### src/rtl/gate_bist_pkg.sv
// Shared constants for the basic-gate self-test engine: reference truth tables
// for the two-input gate library and the checker state encoding.
package gate_bist_pkg;

  localparam logic [3:0] TT_AND  = 4'b1000;
  localparam logic [3:0] TT_OR   = 4'b1110;
  localparam logic [3:0] TT_NAND = 4'b0111;
  localparam logic [3:0] TT_NOR  = 4'b0001;
  localparam logic [3:0] TT_XOR  = 4'b0110;
  localparam logic [3:0] TT_XNOR = 4'b1001;

  // Settle counter is wide enough for SETTLE_CYCLES up to 15.
  localparam int SETTLE_W = 4;

  typedef enum logic [1:0] {
    IDLE = 2'd0,
    RUN  = 2'd1,
    DONE = 2'd2
  } bist_state_e;

endpackage

### src/rtl/gate_bist_vector_counter.sv
// Stimulus/settle counter pair for the gate self-test: walks every input
// vector, holding each for SETTLE_CYCLES+1 clocks, and flags the sample edge.
module bist_vector_counter
  import gate_bist_pkg::*;
#(
  parameter int N_IN          = 2,
  parameter int SETTLE_CYCLES = 1
) (
  input  logic            clk,
  input  logic            rst,
  input  logic            clr,
  input  logic            en,
  output logic [N_IN-1:0] stim,
  output logic            last_vec,
  output logic            sample
);

  logic [N_IN-1:0]     stim_q, stim_d;
  logic [SETTLE_W-1:0] settle_q, settle_d;

  assign stim     = stim_q;
  assign last_vec = (stim_q == {N_IN{1'b1}});
  assign sample   = en && (settle_q == SETTLE_W'(SETTLE_CYCLES));

  // clr wins over counting so the final sample edge can park stim at zero.
  always_comb begin
    stim_d   = stim_q;
    settle_d = settle_q;
    if (clr) begin
      stim_d   = '0;
      settle_d = '0;
    end else if (en) begin
      if (sample) begin
        settle_d = '0;
        if (!last_vec) begin
          stim_d = stim_q + N_IN'(1);
        end
      end else begin
        settle_d = settle_q + SETTLE_W'(1);
      end
    end
  end

  always_ff @(posedge clk or posedge rst) begin
    if (rst) begin
      stim_q   <= '0;
      settle_q <= '0;
    end else begin
      stim_q   <= stim_d;
      settle_q <= settle_d;
    end
  end

endmodule

### config.mk
export PLATFORM = ihp-sg13g2
export DESIGN_NAME = bist_vector_counter
export DESIGN_NICKNAME = d
export VERILOG_FILES = /design/src/rtl/gate_bist_pkg.sv /design/src/rtl/gate_bist_vector_counter.sv
export SDC_FILE = /design/constraint.sdc
export NUM_CORES = 1
export LEC_CHECK = 0
export ABC_AREA = 0
export BUFFER_PORTS_ARGS = -buffer_cell sg13g2_buf_2
export CORE_AREA = 20 20 83 86
export DETAILED_ROUTE_END_ITERATION = 10
export DIE_AREA = 0 0 103 106
export HOLD_SLACK_MARGIN = 0.05
export PLACE_DENSITY = 0.37
export RECOVER_POWER = 25
export SYNTH_ARGS = -nofsm -noshare
export SYNTH_HDL_FRONTEND = slang
export SYNTH_SLANG_ARGS = --single-unit
### constraint.sdc
create_clock -name clk -period 1.8 [get_ports clk]
set_input_delay 0.27 -clock clk [delete_from_list [all_inputs] [get_ports clk]]
set_output_delay 0.27 -clock clk [all_outputs]
set_load 0.005 [all_outputs]
[After elaboration in Yosys (flattened, before gate mapping)]
Cells that the tools add are included.
Operators by class
  add/subtract/negate cells: 2
  multipliers: 0
  divide/modulo/power cells: 0
  magnitude comparators: 0
  equality and inequality tests: 3
  shifts and indexed selects: 0
  multiplexer cells: 7
  bitwise gates (word level): 0
  reductions and logical operators: 4
Operators by type and width (number)
  4-bit 2-to-1 mux: 3
  2-bit 2-to-1 mux: 4
  4-bit by 1-bit adder with 4-bit output, second input constant: 1
  4-bit by 1-bit equality test with 1-bit output, second input constant: 1
  2-bit nonzero test: 2
  3-bit AND reduction: 1
  2-bit by 1-bit adder with 2-bit output, second input constant: 1
  2-bit equality test, second input constant: 1
  2-bit != test, second input constant: 1
  1-bit logical AND: 1
Storage, ports and cells
  register bits: 6
  bits in latches: 0
  memory bits (writable): 0
  ROM bits: 0
  output and inout port bits: 4
  memories kept: 0

[Longest topological paths before layout]
Gate-level depths: netlist of run 1.
  depth after elaboration: 5
  gate-level depth with buffers: 3
  mapped depth without buffers: 3

[Worst setup path before layout of run 1]
No wires, ideal clock.
  kind: input-to-output
  start: input port en
  end: output port sample
  data arrival time: 470 ps
  path slack: 1060 ps
  stages: 3
  cell sequence: nand2_2 nand2b_2 inv_1
Between the ends
  longest elaborated chain between the ends: 1
RTL lines
  start: declaration: RTL line gate_bist_vector_counter.sv:12  | input logic en,
  1-bit logical AND: RTL line gate_bist_vector_counter.sv:23  | assign sample = en && (settle_q == SETTLE_W'(SETTLE_CYCLES));
  end: declaration: RTL line gate_bist_vector_counter.sv:15  | output logic sample
Every way passes these cells.

[Final worst setup path of run 1]
  start: register settle_q[0]
  end: output port sample
Between the ends
  longest elaborated chain between the ends: 2
RTL lines
  start: declaration: RTL line gate_bist_vector_counter.sv:19  | logic [SETTLE_W-1:0] settle_q, settle_d;
  start signal: assignment: RTL line gate_bist_vector_counter.sv:50  | settle_q <= settle_d;
  4-bit by 1-bit equality test with 1-bit output: RTL line gate_bist_vector_counter.sv:23
  1-bit logical AND: RTL line gate_bist_vector_counter.sv:23
Every way passes these cells.

==> flow_summary.yaml, run 1 <==
status:
  status: "finished, final reports clean"
logic_synthesis:
  ys_top_cells_by_area: "dfrbpq_1 54%, nor2_1 6.7%, xor2_1 5.4%"
  synth.most_common_cell: "dfrbpq_1"
  ys_seq_elements: 6
  synth-xor-area-share: 0.0805
  syn-num-nets: 35
  yosys.area.top_type_share: 0.544
  yosys.area.top_type: "dfrbpq_1"
  synth_comb_area_leader: "simple AND/OR/NAND/NOR gates"
  synthMuxAreaShare: 0
  yosysWarnings: 1
  synthTopCellsByCount: "6 x dfrbpq_1, 5 x nor2_1, 4 x inv_1"
  synth-compound-area-share: 0.0604
  ys.flop_type: "dfrbpq_1"
  synth_area_um2: 541
  synthSimpleGateAreaFrac: 0.275
  postSynthAreaPerCell_um2: 17.4
  synth_cells: 31
  synth_seq_area_share: 0.544
  ys_types: 16
sta:
  setup_violations: 0
  clock_skew_ps: 4.95
  finalCriticalPeriod_ps: 965
  whs_ps: 294
  maxSlewHeadroom: 0.931
  max_freq_ghz: 1.04
  worst_pin_slew_ps: 172
  slew_violations: 0
  setup_tns_ps: 0
  drv_fanout: 0
  rsz0062_at_grt: "no"
  finalCritPeriodShare: 0.536
  hold_violations: 0
  fin_ws_ps: 835
route:
  antenna_left: 0
  dr.pass1.iters: 3
  first_iter_violations: 9
  route.detailed.drc: 0
  vias_per_cell: 5.17
  avgRoutedWirePerCell_um: 23.1
  via_count: 212
  wl_um: 947
cells_and_area:
  final_util: 0.167
  area_growth_pct: 16.8
  layout.cells.non_filler: 41
  finalNetCount: 47
  drive_gt1_frac: 0.341
  n_antenna_cell: 0
critical_path:
  path_cells: "nand2_2, nand2b_2, inv_1, buf_2"
  required_ps: 1530
  r2r_slack_ps: 1070
  slowest_stage: "dfrbpq_1"
  cpPeakStageDelay_ps: 240
  worstPathArrival_ps: 700
  cp-start-kind: "register"
  worstSetupPathType: "reg2out"
  path_max_fanout: 5
  critPathCaptureType: "primary output"
placement:
  gp_congestion: 0.475
  place_ws_ps: 866
  dp_cells: 38
  dp_hpwl_um: 739
  portBuffers: 7
cts:
  cts_tree: "built"
  postCtsSetupBuffers: 0
  clk_pin_slew_ps: 40
  clk_latency_ps: 150
  cts_made_buffers: 3
  postCtsHoldBufs: 0
  root_buffer: "buf_2"
  htreeDepth: 1
  clock_path_buffers: 2
  cts.repair.resized: 0
  clkSinkCount: 6
floorplan:
  die_w_um: 103
  tap_cells: 0
  rows: 16
  coreArea_um2: 3770
  initial_core_util: 0.143
  io_pins: 8
  dieArea_um2: 10900
  die_y_um: 106
global_route:
  grt_max_degree: 7
  grt_pass1_vias: 235
  grtUsageTotal: 0.0138
  grt_pass1_wl_um: 1470
  grt_remaining_overflow: 0
  antenna_found_initial: 0
job:
  cap_violations: 0
pwr:
  power.density_nw_per_um2: 422
  ir_drop_mv: 2.51
  leakage_nw: 196
worst_hold_path:
  hold_path.class: "in2reg"
-- worst max-delay path, delay by kind of cell, from the launching register on --
family	cells	cell delay (ps)
simple gates	2	200
buf+inv	2	110
flops	1	240
-- worst paths after layout --
path | depth (start not counted) | end | startpoint
max | 4 | sample | settle_q[0]
min | 2 | settle_q[0] | clr
max reg2reg | 3 | stim[0] | settle_q[0]
min reg2reg | 2 | stim[1] | stim[1]
max in group asynchronous | 2 | stim[1] | rst
min in group asynchronous | 2 | settle_q[2] | rst
-- power by group --
part,switching [W],total (W),internal [W]
Sequential,0.00000282,0.000188,0.000185
Combinational,0.00000837,0.0000155,0.00000717
Clock,0.0000303,0.0000632,0.0000327
-- layer usage --
layer | share of wire | track usage | routed length [um] | vias up
Metal2 | 0.47 | 0.0257 | 446 | 84
Metal3 | 0.53 | 0.0286 | 500 | 0
Metal5 | 0 | 0 | 0 | -
Metal4 | 0 | 0 | 0 | 0
Metal1 | - | - | - | 128
-- cell type report --
type / instances / area, um^2
Inverter: 4 / 21.8
Clock buffer: 3 / 27.2
Timing Repair Buffer: 7 / 63.5
Sequential cell: 6 / 294
Multi-Input combinational cell: 21 / 225
Fill cell: 285 / 3140
-- flip-flops by register name, indices dropped and copies added, names as in the netlist --
name      flops
settle_q      4
stim          2
-- kinds of logic after synthesis --
group,after synthesis
flops,6
xor+xnor,3
buf+inv,4
compound gates,3
simple gates,15
-- cell usage in the layout (no fill, tap or decap), drive strengths merged, types with 2 or more instances in the layout --
cell,synthesis,routed
a21oi,2,2
dfrbpq,6,6
buf,0,10
nand4,2,2
nor3,2,2
xor2,2,2
nand2,2,2
nor2,5,5
inv,4,4
-- stage by stage --
step,total power (W),area (um^2)
after floorplan,0.000197,541
after global routing,0.000275,631
after CTS,0.000269,631
final,0.000267,631
after detailed placement,0.000206,604
after global placement,0.000206,604
No activity file was read; power rests on OpenSTA's default activity.
==> run 2: changes to the inputs <==
--- a/config.mk
+++ b/config.mk
@@ -11,7 +11,7 @@
 export DETAILED_ROUTE_END_ITERATION = 10
 export DIE_AREA = 0 0 103 106
 export HOLD_SLACK_MARGIN = 0.05
-export PLACE_DENSITY = 0.37
+export PLACE_DENSITY = 0.38
 export RECOVER_POWER = 25
 export SYNTH_ARGS = -nofsm -noshare
 export SYNTH_HDL_FRONTEND = slang
==> constraint.sdc (replaced) <==
create_clock -name clk -period 0.8 [get_ports clk]
set_input_delay 0.12 -clock clk [delete_from_list [all_inputs] [get_ports clk]]
set_output_delay 0.12 -clock clk [all_outputs]
set_load 0.005 [all_outputs]
==> flow_summary.yaml, run 2 (synthesis results as in run 1) <==
placement:
  gp_congestion: 0.475
  portBuffers: 7
  placed_area_um2: 604
critical_path:
  cp-start-kind: "register"
  critPathCaptureType: "primary output"
  worstSetupPathType: "reg2out"
  path_cells: "nor3_2, nand2b_2, inv_1, buf_2"
  cpPeakStageDelay_ps: 200
  path_max_fanout: 3
  worstPathArrival_ps: 640
  required_ps: 680
  slowest_stage: "dfrbpq_1"
pwr:
  power.density_nw_per_um2: 907
  p_total_w: 0.000605
  p_int_w: 0.000510
  combPwrFrac: 0.069
  power_frac_seq: 0.697
  p_sw_w: 0.0000947
  leakage_nw: 193
  power_frac_clock: 0.234
  netSwitchingFraction: 0.156
  ir_drop_mv: 3.10
cells_and_area:
  finalNetCount: 51
  drive_gt1_frac: 0.400
  final_util: 0.177
  layout_commonest_cell: "buf_2"
  layout_common_cells: "11 x buf_2, 5 x nor2_1, 4 x inv_1"
  regMostFlops: "settle_q"
  design_area_um2: 668
  n_antenna_cell: 0
  area_growth_pct: 23.5
  largest_register_ff_count: 4
cts:
  cts_made_buffers: 3
  root_buffer: "buf_2"
  cts_tree: "built"
  htreeDepth: 1
  clock_path_buffers: 2
  clkSinkCount: 6
  clk_latency_ps: 140
  clk_pin_slew_ps: 40
floorplan:
  initial_core_util: 0.143
  rows: 16
  die_w_um: 103
  die_y_um: 106
  io_pins: 8
  tap_cells: 0
  coreArea_um2: 3770
  dieArea_um2: 10900
route:
  route.detailed.drc: 0
  first_iter_violations: 35
  avgRoutedWirePerCell_um: 22.6
  wl_um: 1020
  antenna_left: 0
  vias_per_cell: 5.71
  dr.pass1.iters: 2
  via_count: 257
sta:
  hold_violations: 0
  worst_pin_slew_ps: 184
  clock_skew_ps: 1.68
  maxSlewHeadroom: 0.926
  setup_tns_ps: 0
  whs_ps: 148
  slew_violations: 0
  drv_fanout: 0
  finalCritPeriodShare: 0.947
  max_freq_ghz: 1.32
  setup_violations: 0
  finalCriticalPeriod_ps: 758
status:
  status: "finished, final reports clean"
global_route:
  grt_max_degree: 7
  grt_pass1_vias: 265
  grt_pass1_wl_um: 1560
  grtUsageTotal: 0.0142
  antenna_found_initial: 0
  grt_remaining_overflow: 0
job:
  cap_violations: 0
worst_hold_path:
  hold_path.class: "in2reg"
## run 2: power by group through the flow
stage,Clock (W),Sequential [W],Combinational (W)
6_report,0.000142,0.000422,0.0000419
5_1_grt,0.000159,0.000422,0.0000482
4_1_cts,0.000145,0.000425,0.0000364
3_5_place_dp,0,0.000428,0.0000362
3_3_place_gp,0,0.000428,0.0000366
2_1_floorplan,0,0.000427,0.0000174
## run 2: layout make-up
type	count	area, um^2
fill	293	3110
sequential	6	299
multi-input combinational	21	225
timing repair buffer	11	94.3
clock buffer	3	27.2
inverter	4	21.8
## run 2: repair_timing
action | CTS | global route
pin swaps | 0 | 2
gates resized for setup | 2 | 2
hold buffers | 0 | 0
setup buffers | 0 | 4
endpoints found under the setup margin | 1 | 1
## run 2: final timing paths
path	start	end	cells past startpoint	slack [ps]
max reg2reg	settle_q[3]	stim[1]	4	60
min in group asynchronous	rst	settle_q[2]	2	320
max	settle_q[3]	sample	4	40
min	clr	settle_q[1]	2	150
max in group asynchronous	rst	settle_q[1]	2	450
min reg2reg	settle_q[1]	settle_q[1]	2	330
## run 2: per-layer routing
layer   wire, um  track usage
Metal2       460       0.0280
Metal3       556       0.0283
Metal4         0            0
Metal5         0            0
## run 2: metrics by stage
step | cells | worst slack, ps
2_1_floorplan | 31 | 143
3_3_place_gp | 38 | 73.1
3_5_place_dp | 38 | 89.7
4_1_cts | 41 | 7.06
5_1_grt | 45 | -1.37
6_report | 45 | 42.3
## run 2: critical path: cells and delay by family (launching register included)
kind	cells	cell delay, ps
buffers and inverters	2	110
DFF	1	200
and+or+nand+nor	2	190
==> run 3: changes to the inputs <==
--- a/config.mk
+++ b/config.mk
@@ -6,12 +6,12 @@
 export NUM_CORES = 1
 export LEC_CHECK = 0
 export ABC_AREA = 0
-export BUFFER_PORTS_ARGS = -buffer_cell sg13g2_buf_2
 export CORE_AREA = 20 20 83 86
 export DETAILED_ROUTE_END_ITERATION = 10
 export DIE_AREA = 0 0 103 106
+export DONT_BUFFER_PORTS = 1
 export HOLD_SLACK_MARGIN = 0.05
-export PLACE_DENSITY = 0.38
+export PLACE_DENSITY = 0.36
 export RECOVER_POWER = 25
 export SYNTH_ARGS = -nofsm -noshare
 export SYNTH_HDL_FRONTEND = slang
==> flow_summary.yaml, run 3 (synthesis results as in run 1) <==
status:
  status: "finished, final reports clean"
cts:
  postCtsSetupBuffers: 0
  cts_made_buffers: 3
  cts_tree: "built"
  clock_path_buffers: 2
  htreeDepth: 1
  root_buffer: "buf_2"
  clk_pin_slew_ps: 40
  clkSinkCount: 6
  clk_latency_ps: 140
cells_and_area:
  regMostFlops: "settle_q"
  finalNetCount: 41
  register_area_um2: 298
  area_growth_pct: 8.72
  largest_register_ff_count: 4
  fill_cells: 285
  design_area_um2: 588
  layout_commonest_cell: "nor2_1"
  final_util: 0.156
  drive_gt1_frac: 0.257
  multiInputGateArea_um2: 225
  layout_common_cells: "5 x nor2_1, 4 x inv_1, 4 x dfrbpq_1"
  n_antenna_cell: 0
pwr:
  leakage_nw: 199
  ir_drop_mv: 3.65
  power.density_nw_per_um2: 1010
route:
  antenna_left: 0
  avgRoutedWirePerCell_um: 26.9
  via_count: 212
  first_iter_violations: 8
  wl_um: 943
  vias_per_cell: 6.06
  route.detailed.drc: 0
  dr.pass1.iters: 2
sta:
  finalCritPeriodShare: 0.899
  finalCriticalPeriod_ps: 719
  whs_ps: 90.6
  setup_tns_ps: 0
  rsz0062_at_grt: "no"
  worst_pin_slew_ps: 178
  max_freq_ghz: 1.39
  clock_skew_ps: 0.899
  fin_ws_ps: 80.7
  hold_violations: 0
  slew_violations: 0
  drv_fanout: 0
  setup_violations: 0
  maxSlewHeadroom: 0.929
placement:
  dp_hpwl_um: 763
  place_ws_ps: 90.9
  placed_area_um2: 541
  gp_congestion: 0.474
  portBuffers: 0
worst_hold_path:
  hold_path.class: "in2reg"
  min_to: "settle_q[0]"
  holdPathStages: 2
  worstHoldStart: "en"
global_route:
  grtUsageTotal: 0.0144
  grt_pass1_vias: 240
  grt_remaining_overflow: 0
  grt_max_degree: 7
  grt_pass1_wl_um: 1560
  antenna_found_initial: 0
floorplan:
  initial_core_util: 0.143
  tap_cells: 0
  rows: 16
  io_pins: 8
  coreArea_um2: 3770
  die_y_um: 106
  die_w_um: 103
  dieArea_um2: 10900
critical_path:
  worstSetupPathType: "reg2out"
  worstPathArrival_ps: 600
  cp-start-kind: "register"
  r2r_slack_ps: 120
  r2r_start: "settle_q[2]"
  required_ps: 680
  path_max_fanout: 4
  crit_start: "settle_q[2]"
  critPathCaptureType: "primary output"
  rr_endpoint: "stim[1]"
  reg2reg_depth: 3
job:
  cap_violations: 0
## run 3: cell types whose count changed in the layout (fill, tap and decap cells not counted), sizes merged
| cell | delta |
|---|---|
| buf | -11 |
| dlygate4sd3 | +1 |
## run 3: metrics by stage
| stage | power [W] | instances |
|---|---|---|
| 6_report | 0.000591 | 35 |
| 3_5_place_dp | 0.000450 | 31 |
| 3_3_place_gp | 0.000451 | 31 |
| 2_1_floorplan | 0.000444 | 31 |
| 4_1_cts | 0.000598 | 35 |
| 5_1_grt | 0.000617 | 35 |
## run 3: critical path, cell delays in order (launching register included)
cell	delay, ps
dfrbpq_1	210
nor3_2	120
nand2b_2	70
inv_1	50
## run 3: cell type report
cell class	count	share of cell area
Clock buffer	3	0.0463
Inverter	4	0.0370
Multi-Input combinational cell	21	0.383
Sequential cell	6	0.506
Timing Repair Buffer	1	0.0278
## run 3: worst max-delay path by stage
stage / endpoint / slack [ps] / cells past startpoint
2_1_floorplan: stim[0] / 140 / 3
3_3_place_gp: stim[0] / 80 / 3
3_5_place_dp: stim[1] / 90 / 3
4_1_cts: sample / 20 / 3
5_1_grt: sample / 9 / 3
6_report: sample / 80 / 3
## run 3: routing by layer
metal | wire length [um] | GRT usage | up-vias
Metal5 | 0 | 0 | -
Metal4 | 0 | 0 | 0
Metal3 | 537 | 0.0283 | 0
Metal2 | 406 | 0.0290 | 95
Metal1 | - | - | 117
## run 3: what timing repair did
action / CTS / global route
gates resized for setup: 0 / 2
setup endpoints to repair: 0 / 1
hold buffers: 1 / 0
endpoints found under the hold margin: 6 / 0
## run 3: power breakdown
group / internal [W] / switching (W) / total [W]
Sequential: 0.000418 / 0.00000710 / 0.000425
Combinational: 0.0000114 / 0.0000146 / 0.0000260
Clock: 0.0000736 / 0.0000663 / 0.000140
Total: 0.000503 / 0.0000879 / 0.000591
